$ cat config.mk
export PLATFORM = ihp-sg13g2
export DESIGN_NAME = bin_gray_arbiter
export DESIGN_NICKNAME = d
export VERILOG_FILES = /design/src/rtl/bin_gray_arbiter.sv
export SDC_FILE = /design/constraint.sdc
export NUM_CORES = 1
export LEC_CHECK = 0
export ABC_AREA = 1
export BUFFER_PORTS_ARGS = -buffer_cell sg13g2_buf_2
export CAP_MARGIN = 10
export CORE_AREA = 18 18 81 84
export CTS_CLUSTER_SIZE = 4
export DETAILED_ROUTE_END_ITERATION = 16
export DIE_AREA = 0 0 99 102
export GPL_TIMING_DRIVEN = 0
export PLACE_DENSITY_LB_ADDON = 0.12
export REMOVE_ABC_BUFFERS = 1
export SLEW_MARGIN = 20
export SYNTH_ARGS = -nofsm -noshare
export SYNTH_HDL_FRONTEND = slang
export SYNTH_SLANG_ARGS = --single-unit
$ cat constraint.sdc
create_clock -name clk -period 0.9 [get_ports clk]
set_clock_uncertainty 0.05 [all_clocks]
set_input_delay 0 -clock clk [delete_from_list [all_inputs] [get_ports clk]]
set_output_delay 0 -clock clk [all_outputs]
set_load 0.01 [all_outputs]
$ cat src/rtl/bin_gray_arbiter.sv
// bin_gray_arbiter: two-requester round-robin front end feeding one
// registered binary-to-Gray stage with a valid/ready output port.
// Optional feature macro: BIN_GRAY_ARB_PARITY_EN adds out_parity, the
// XOR-reduction of the held Gray word, registered alongside out_gray.
//
// Handshake semantics (all three ports): a transfer happens on a rising
// clock edge where valid and ready are both 1. Producers hold valid and
// data stable until ready is seen. Readies here are combinational from
// out_ready, a_valid and b_valid, and at most one input ready is high.
module bin_gray_arbiter #(
  parameter int Width = 3
) (
  input  logic             clk,
  input  logic             rst_n,
  input  logic             a_valid,
  output logic             a_ready,
  input  logic [Width-1:0] a_bin,
  input  logic             b_valid,
  output logic             b_ready,
  input  logic [Width-1:0] b_bin,
  output logic             out_valid,
  input  logic             out_ready,
  output logic [Width-1:0] out_gray,
`ifdef BIN_GRAY_ARB_PARITY_EN
  output logic             out_parity,
`endif
  output logic             out_id
);

  typedef enum logic {
    EMPTY = 1'b0,
    FULL  = 1'b1
  } state_e;

  state_e             state_q, state_d;
  logic [Width-1:0]   gray_q, gray_d;
  logic               id_q, id_d;
  logic               last_id_q, last_id_d;
  logic               can_accept;
  logic               grant_valid;
  logic               grant_id;
  logic               accept;
  logic [Width-1:0]   granted_bin;
`ifdef BIN_GRAY_ARB_PARITY_EN
  logic               parity_q, parity_d;
`endif

  // Arbitration, ready generation and next-state/result selection.
  always_comb begin
    state_d     = state_q;
    gray_d      = gray_q;
    id_d        = id_q;
    last_id_d   = last_id_q;
    grant_valid = 1'b0;
    grant_id    = 1'b0;
    granted_bin = a_bin;
    // The stage can take a new word when empty, or when the held result
    // leaves in this same cycle.
    can_accept  = (state_q == EMPTY) || out_ready;

    if (a_valid && b_valid) begin
      grant_valid = 1'b1;
      grant_id    = ~last_id_q;
    end else if (a_valid) begin
      grant_valid = 1'b1;
      grant_id    = 1'b0;
    end else if (b_valid) begin
      grant_valid = 1'b1;
      grant_id    = 1'b1;
    end

    granted_bin = grant_id ? b_bin : a_bin;
    accept      = can_accept && grant_valid;

    if (accept) begin
      state_d   = FULL;
      gray_d    = granted_bin ^ (granted_bin >> 1);
      id_d      = grant_id;
      last_id_d = grant_id;
    end else if (state_q == FULL && out_ready) begin
      state_d   = EMPTY;
    end
  end

`ifdef BIN_GRAY_ARB_PARITY_EN
  // Parity is computed from the word being loaded so it tracks out_gray.
  always_comb begin
    parity_d = parity_q;
    if (accept) parity_d = ^gray_d;
  end

  // Parity register, cleared with the rest of the result.
  always_ff @(posedge clk or negedge rst_n) begin
    if (!rst_n) parity_q <= 1'b0;
    else        parity_q <= parity_d;
  end

  assign out_parity = parity_q;
`endif

  // State and result registers; last_id resets to B so A wins first.
  always_ff @(posedge clk or negedge rst_n) begin
    if (!rst_n) begin
      state_q   <= EMPTY;
      gray_q    <= '0;
      id_q      <= 1'b0;
      last_id_q <= 1'b1;
    end else begin
      state_q   <= state_d;
      gray_q    <= gray_d;
      id_q      <= id_d;
      last_id_q <= last_id_d;
    end
  end

  assign a_ready   = accept && !grant_id;
  assign b_ready   = accept && grant_id;
  assign out_valid = (state_q == FULL);
  assign out_gray  = gray_q;
  assign out_id    = id_q;

endmodule

==> flow_summary.toml, run 1 <==
[status]
status = "finished, final reports clean"

[clock_network]
numCtsBuffers = 3
cts_buffer_depth = 2
h-tree-depth = 1
insertion_delay_ps = 140
clock_sinks = 6
root_buffer = "buf_2"
cts_tree = "built"
cts.clk_slew.worst_paths_ps = 40

[yosys]
yosysSeqAreaShare = 0.4263
netlist_top_cells_area = "dfrbpq_1, nand2_1, nand3_1"
synth_cell_types = 12
synth_top_cells_by_count = "nand2_1, inv_1, dfrbpq_1, nand3_1, a21o_1"
yosysMostFrequentCell = "nand2_1"
yosysTopAreaCell = "dfrbpq_1"
syn-instance-count = 54
synth_area_um2 = 689.5
yosysWarnings = 1
synth-main-ff-cell = "dfrbpq_1"
avgSynthCellArea_um2 = 12.77
ys_ff_latch = 6
synth_top_area_frac = 0.4263

[pwr]
leakagePower_uw = 0.1921
power.density_mw_per_mm2 = 769.4
peakVddDrop_mv = 1.125

[sta]
fmax_mhz = 1183
slew_headroom = 0.9610
drv_fanout = 0
tns_ps = 0
maxSlewViolCount = 0
period_share = 0.9392
setup_viol = 0
rsz0062_at_grt = "true"
finalHoldViolations = 0
min_period_ps = 845.2
tightest_slew_ps = 97.74

[critical_path]
cpMaxStageDelayCell = "dfrbpq_2"
path_common_cell = "nand2_2"
critical_path_required_ps = 850
path_cells = "inv_2 -> nand2_2 -> nand2_2 -> buf_1 -> nor2_2 -> buf_2"
timing.critical_path.fanout_max = 7
end_kind = "output pin"
cpPeakStageDelay_ps = 200
arrival_ps = 800
startpoint_type = "register"
worst-setup-path-type = "reg2out"

[layout]
layout.cells.non_filler = 81
layout.nets = 94
drive_above_1_share = 0.4198
diodes = 0
postLayoutCellArea_um2 = 959.8
syn_to_final_growth_pct = 39.21

[global_routing]
grt_pass1_vias = 458
grt_pass1_wl_um = 2700
grt_max_degree = 8
antenna_found_initial = 0
grtUsageTotal = 0.02534
grt_overflow = 0

[flow_run]
cap_violations = 0

[drt]
ant_nets = 0
num_vias = 396
initialDrtViolationCount = 22
wl_um = 1592
viasPerCell = 4.889
routedWlPerCell_um = 19.65
dr.pass1.iters = 4
post-route-drc-count = 0

[floorplanning]
rows = 17
die_w_um = 99
nWellTaps = 0
pin_count = 18
initial_core_util = 0.1719
coreArea_mm2 = 0.004010
dieArea_mm2 = 0.01010
die_y_um = 102

[hold_path]
hp-class = "in2reg"

[placement]
port_buffers = 17
place_hpwl_um = 1300
routabilityCongestion = 0.5123
placed_area_um2 = 843.7
placedCellCount = 71
==> final timing paths <==
kind / from / endpoint / slack, ps / cells past startpoint
worst min register to register: out_gray[1]$_DFFE_PN0P_ / out_gray[1]$_DFFE_PN0P_ / 240 / 2
worst min-delay path: out_ready / out_valid$_DFFE_PN0P_ / 20 / 3
worst max-delay path: last_id_q$_DFFE_PN1P_ / b_ready / 50 / 6
worst max register to register: last_id_q$_DFFE_PN1P_ / out_gray[1]$_DFFE_PN0P_ / 70 / 8
max in group asynchronous: rst_n / out_gray[0]$_DFFE_PN0P_ / 740 / 1
min in group asynchronous: rst_n / last_id_q$_DFFE_PN1P_ / 40 / 1
==> layout by cell type (no fill, tap or decap) <==
master	instances
a21oi_1	1
a21oi_2	1
nand3_1	6
nand2b_1	2
a21o_1	3
buf_8	1
dfrbpq_1	5
buf_2	21
nand2_2	5
inv_2	1
a22oi_1	1
nor2_2	2
inv_1	6
dfrbpq_2	1
nand2_1	17
nor2_1	1
inv_4	2
buf_1	5
==> sequential cells by signal, summed over array words and instances, names as in the netlist <==
signal and count:
out_id 1, out_valid 1, last_id_q 1, out_gray 3
==> what timing repair did <==
item | in CTS | in global routing
setup buffers | 3 | 4
setup endpoints to repair | 4 | 3
hold buffers | 0 | 0
gates resized for setup | 0 | 6
pin swaps | 1 | 3
==> metal layers <==
layer   GRT usage  up-vias  wire [um]
Metal1          -      227          -
Metal2    0.05783      165        720
Metal3    0.04459        4        863
Metal4          0        0          7
Metal5          0        -          0
==> cells by family after synthesis <==
kind of cell | after synthesis | share of synthesized area
AOI/OAI and AO/OA | 6 | 0.09732
buffers and inverters | 9 | 0.08685
DFF | 6 | 0.4263
and+or+nand+nor | 33 | 0.3895
==> report_power, final <==
group          switching [uW]  total [uW]  internal [uW]
Sequential               15.1         428            412
Clock                    61.3         127           65.5
Combinational            94.6         184           89.4
==> per-stage QoR <==
step | hold slack (ps) | util | setup slack (ps) | power [uW]
global placement | 174.1 | 0.2104 | -3.182 | 589.4
CTS | 19.35 | 0.2271 | 10.12 | 728.4
detailed placement | 182.0 | 0.2104 | 7.641 | 588.1
global route | 25.41 | 0.2394 | -42.89 | 787.7
finish | 20.43 | 0.2394 | 54.75 | 738.5
floorplan | 47.01 | - | 90.77 | 511.8
==> worst max-delay path, delay by kind of cell (launching register included) <==
family | cells | cell delay, ps
buf+inv | 3 | 230
flops | 1 | 200
simple gates | 3 | 220
==> area by class of cell <==
| class | instances | area (um^2) |
|---|---|---|
| sequential | 6 | 295.7 |
| timing repair buffer | 24 | 223.2 |
| multi-input combinational | 39 | 352.0 |
| inverter | 9 | 61.69 |
| fill | 300 | 3050 |
| clock buffer | 3 | 27.22 |
Power figures use the tool's default switching activity.
==> run 2, diff against run 1 <==
--- a/config.mk
+++ b/config.mk
@@ -9,7 +9,7 @@
 export BUFFER_PORTS_ARGS = -buffer_cell sg13g2_buf_2
 export CAP_MARGIN = 10
 export CORE_AREA = 18 18 81 84
-export CTS_CLUSTER_SIZE = 4
+export CTS_CLUSTER_SIZE = 5
 export DETAILED_ROUTE_END_ITERATION = 16
 export DIE_AREA = 0 0 99 102
 export GPL_TIMING_DRIVEN = 0
==> constraint.sdc (replaced) <==
create_clock -name clk -period 0.8 [get_ports clk]
set_clock_uncertainty 0.05 [all_clocks]
set_input_delay 0 -clock clk [delete_from_list [all_inputs] [get_ports clk]]
set_output_delay 0 -clock clk [all_outputs]
set_load 0.02 [all_outputs]
==> run 2 against run 1 <==
Against the previous run: the run now ends with negative setup slack unresolved; sequential share of layout area decreased by 0.72 points; sequential power increased by 13%; cell area increased by 3.0%; flip-flop and latch count unchanged; critical path depth unchanged; first-iteration DRC count decreased by 27%; clock power increased by 12%; register-to-register slack got worse by 90 ps; setup slack got worse by 110 ps; critical endpoint unchanged; largest cell class unchanged.
==> flow_summary.toml, run 2 (synthesized netlist as in run 1, its figures left out) <==
[status]
status = "finished, violations left"
violations = "negative setup slack"

[clock_network]
root_buffer = "buf_2"
cts_buffer_depth = 2
cts_tree = "built"
insertion_delay_ps = 140
cts.clk_slew.worst_paths_ps = 40
numCtsBuffers = 3
h-tree-depth = 1
cts_hold_buf = 0
clock_sinks = 6

[drt]
wl_metal4_um = 0
drt-metal2-wl_um = 745
ant_nets = 0
routedWlPerCell_um = 19.25
dr.pass1.iters = 2
wl_metal3_um = 853
num_vias = 396
post-route-drc-count = 0
initialDrtViolationCount = 16
viasPerCell = 4.771
wl_um = 1598

[critical_path]
cpPeakStageDelay_ps = 200
timing.critical_path.fanout_max = 7
end_kind = "output pin"
path_cells = "inv_4 -> nand2_2 -> nand2_2 -> buf_2 -> nor2_2 -> buf_8"
critical_path_required_ps = 750
path_delay_family = "buffers and inverters"
critPathBufInv = 3
cpMaxStageDelayCell = "dfrbpq_2"
path_common_cell = "nand2_2"
arrival_ps = 800
startpoint_type = "register"
worst-setup-path-type = "reg2out"

[floorplanning]
die_y_um = 102
rows = 17
nWellTaps = 0
pin_count = 18
dieArea_mm2 = 0.01010
coreArea_mm2 = 0.004010
die_w_um = 99
initial_core_util = 0.1719

[sta]
fin_ws_ps = -51.38
finalHoldViolations = 0
fmax_mhz = 1175
maxSlewViolCount = 0
drv_fanout = 0
whs_ps = 21.66
tightest_slew_ps = 197.1
period_share = 1.064
slew_headroom = 0.9214
rsz0062_at_grt = "true"
min_period_ps = 851.4
setup_viol = 5

[placement]
placedCellCount = 71
placed_area_um2 = 843.7
routabilityCongestion = 0.5123
place_hpwl_um = 1300
port_buffers = 17

[layout]
layout.nets = 96
largest_reg_flops = 3
final_cell_mix = "buf_2, nand2_1, buf_1"
layout.cells.non_filler = 83
postLayoutCellArea_um2 = 988.8
syn_to_final_growth_pct = 43.42
final_common_cell = "buf_2"
drive_above_1_share = 0.4096
diodes = 0
fillCellCount = 296

[global_routing]
antenna_found_initial = 0
grt_max_degree = 8
grt_overflow = 0
grtUsageTotal = 0.02555
grt_pass1_wl_um = 2728
grt_pass1_vias = 465

[pwr]
power.density_mw_per_mm2 = 871.1
leakagePower_uw = 0.1921
total_power_uw = 861.4
peakVddDrop_mv = 2.702

[hold_path]
hp-class = "in2reg"

[flow_run]
cap_violations = 0
run 2: changes by cell type in the layout (fill, tap and decap cells not counted), sizes merged:
cell  delta
buf      +2
run 2: area by class of cell:
cell class	instances	area, um^2	share of cell area
clock buffer	3	27.22	0.02752
inverter	9	65.32	0.06606
multi-input combinational	39	346.6	0.3505
sequential	6	297.6	0.3009
timing repair buffer	26	252.2	0.2550
run 2: final timing paths:
check / start / end / slack (ps) / cells after the start
worst min-delay path: out_ready / out_valid$_DFFE_PN0P_ / 20 / 3
worst max register to register: last_id_q$_DFFE_PN1P_ / out_gray[0]$_DFFE_PN0P_ / -20 / 8
worst max-delay path: last_id_q$_DFFE_PN1P_ / b_ready / -50 / 6
worst min register to register: out_gray[1]$_DFFE_PN0P_ / out_gray[1]$_DFFE_PN0P_ / 240 / 2
max in group asynchronous: rst_n / out_gray[0]$_DFFE_PN0P_ / 640 / 1
min in group asynchronous: rst_n / out_valid$_DFFE_PN0P_ / 40 / 1
run 2: timing repair:
item	CTS	global route
setup buffers	6	3
endpoints found under the hold margin	0	0
gates resized for setup	7	3
endpoints found under the setup margin	7	7
pin swaps	4	4
run 2: per-stage QoR:
step	util	TNS (ps)	setup slack [ps]
floorplan	-	-186.7	-93.47
global placement	0.2104	-329.1	-103.2
detailed placement	0.2104	-291.9	-92.36
CTS	0.2362	-170.4	-53.79
global route	0.2466	-658.5	-140.7
finish	0.2466	-105.8	-51.38
run 2: layer usage:
layer   share of wire  up-vias  global-route usage
Metal2           0.47      165             0.05689
Metal5              0        -                   0
Metal1              -      231                   -
Metal3           0.53        0             0.04608
Metal4              0        0                   0
run 2: power breakdown:
group	switching (uW)	internal (uW)
sequential	18.4	466
clock	68.6	73.6
combinational	125	110
total	212	649
run 2: worst register-to-register path, stage delays in order (launching register included):
cell and delay [ps]:
dfrbpq_2 200, inv_4 30, nand2_2 40, buf_1 80, nand3_1 100, nand2_2 60
nand2_1 50, nand3_1 50, nand2_1 40
==> run 3, diff against run 2 <==
==> constraint.sdc (replaced) <==
create_clock -name clk -period 1 [get_ports clk]
set_clock_uncertainty 0.05 [all_clocks]
set_input_delay 0 -clock clk [delete_from_list [all_inputs] [get_ports clk]]
set_output_delay 0 -clock clk [all_outputs]
set_load 0.02 [all_outputs]
==> run 3 against run 2 <==
Against the previous run: the run now ends clean; global-route usage about the same; cell area is 8.6% lower; critical path depth is 3 higher; non-clock buffer count fell by 5; core utilization down 2.1 points; clock power fell by 20%; first-iteration DRC count grew 13%; register-to-register slack gained 130 ps; critical endpoint is now out_gray[1]$_DFFE_PN0P_; sequential share of layout area rose by 2.6 points; critical path type is now reg2reg; wire length fell by 1.3%; sequential power shrank 21%.
==> flow_summary.toml, run 3 (synthesized netlist as in run 1, its figures left out) <==
[status]
status = "finished, final reports clean"

[critical_path]
r2r_start = "last_id_q$_DFFE_PN1P_"
worst-setup-path-type = "reg2reg"
path_cells = "inv_1 -> nand2_2 -> nand2_2 -> buf_1 -> nand2_1 -> nand2_1 -> nand2_1 -> nand3_1 -> nand2_1"
r2r_cells = 9
cpPeakStageDelay_ps = 190
end_kind = "register"
startpoint_type = "register"
timing.critical_path.fanout_max = 7
rr_endpoint = "out_gray[1]$_DFFE_PN0P_"
path_common_cell = "nand2_1"
critical_path_required_ps = 980
r2r_slack_ps = 110
arrival_ps = 870
cpMaxStageDelayCell = "dfrbpq_2"

[sta]
slew_headroom = 0.9195
drv_fanout = 0
fmax_mhz = 1121
finalHoldViolations = 0
tns_ps = 0
period_share = 0.8920
min_period_ps = 892.0
maxSlewViolCount = 0
setup_viol = 0
tightest_slew_ps = 201.8

[clock_network]
cts_hold_buf = 0
numCtsBuffers = 3
h-tree-depth = 1
cts_tree = "built"
root_buffer = "buf_2"
cts.clk_slew.worst_paths_ps = 40
insertion_delay_ps = 140
cts_buffer_depth = 2
clock_sinks = 6

[hold_path]
holdPathStages = 3
hp-class = "in2reg"
min_to = "out_valid$_DFFE_PN0P_"
holdCritStartpoint = "out_ready"

[floorplanning]
die_w_um = 99
initial_core_util = 0.1719
die_y_um = 102
rows = 17
dieArea_mm2 = 0.01010
nWellTaps = 0
coreArea_mm2 = 0.004010
pin_count = 18

[placement]
placedCellCount = 71
place_hpwl_um = 1300
port_buffers = 17
placed_area_um2 = 843.7
routabilityCongestion = 0.5123

[drt]
initialDrtViolationCount = 18
viasPerCell = 4.859
wl_metal4_um = 3
routedWlPerCell_um = 20.23
dr.max_layer_used = "Metal4"
dr.pass1.iters = 4
drt-metal2-wl_um = 724
wl_um = 1578
wl_metal3_um = 850
post-route-drc-count = 0
ant_nets = 0
num_vias = 379

[pwr]
total_power_uw = 661.4
power.density_mw_per_mm2 = 731.9
leakagePower_uw = 0.1954
peakVddDrop_mv = 1.884

[layout]
postLayoutCellArea_um2 = 903.6
syn_to_final_growth_pct = 31.05
final_common_cell = "buf_2"
drive_above_1_share = 0.3590
final_cell_mix = "buf_2, nand2_1, inv_1"
diodes = 0
layout.cells.non_filler = 78
largest_reg_flops = 3
layout.nets = 91

[global_routing]
grt_overflow = 0
grt_max_degree = 8
grt_pass1_wl_um = 2656
grt_pass1_vias = 449
antenna_found_initial = 0
grtUsageTotal = 0.02514

[flow_run]
cap_violations = 0
==> run 3: final cells by class <==
class	instances	area, um^2
Clock buffer	3	27.22
Fill cell	301	3106
Inverter	9	59.88
Multi-Input combinational cell	39	335.7
Sequential cell	6	295.7
Timing Repair Buffer	21	185.1
==> run 3: per-layer routing <==
layer	global-route usage	vias to the layer above
Metal1	-	222
Metal2	0.05689	155
Metal3	0.04459	2
Metal4	0	0
Metal5	0	-
==> run 3: repair_timing <==
action | 4_1_cts | 5_1_grt
hold endpoints to repair | 0 | 0
endpoints found under the setup margin | 0 | 4
resized for setup | 0 | 1
setup buffers | 0 | 4
==> run 3: per-stage QoR <==
stage	hold WS, ps	setup WS, ps	utilization
2_1_floorplan	47.01	106.5	-
3_3_place_gp	174.1	96.82	0.2104
3_5_place_dp	182.0	107.6	0.2104
4_1_cts	21.30	38.91	0.2172
5_1_grt	25.20	-0.4192	0.2253
6_report	20.00	108.0	0.2253
==> run 3: critical path: cells and delay by family, from the launching register on <==
| kind | cells | cell delay, ps |
|---|---|---|
| AND/OR/NAND/NOR | 7 | 390 |
| flip-flops | 1 | 190 |
| buffers and inverters | 2 | 140 |
==> run 3: where the power goes <==
part	internal, uW	switching (uW)
combinational	68.4	94.5
sequential	371	13.0
clock	58.9	55.2
total	499	163
==> run 3: how the worst max path moves through the flow <==
stage                           from                 endpoint  slack (ps)  cells past startpoint
2_1_floorplan  out_valid$_DFFE_PN0P_       out_id$_DFFE_PN0P_         110                      4
3_3_place_gp   last_id_q$_DFFE_PN1P_  out_gray[1]$_DFFE_PN0P_         100                      8
3_5_place_dp   last_id_q$_DFFE_PN1P_  out_gray[1]$_DFFE_PN0P_         110                      8
4_1_cts        out_valid$_DFFE_PN0P_                  b_ready          40                      4
5_1_grt        last_id_q$_DFFE_PN1P_  out_gray[0]$_DFFE_PN0P_        -0.4                      8
6_report       last_id_q$_DFFE_PN1P_  out_gray[1]$_DFFE_PN0P_         110                      9
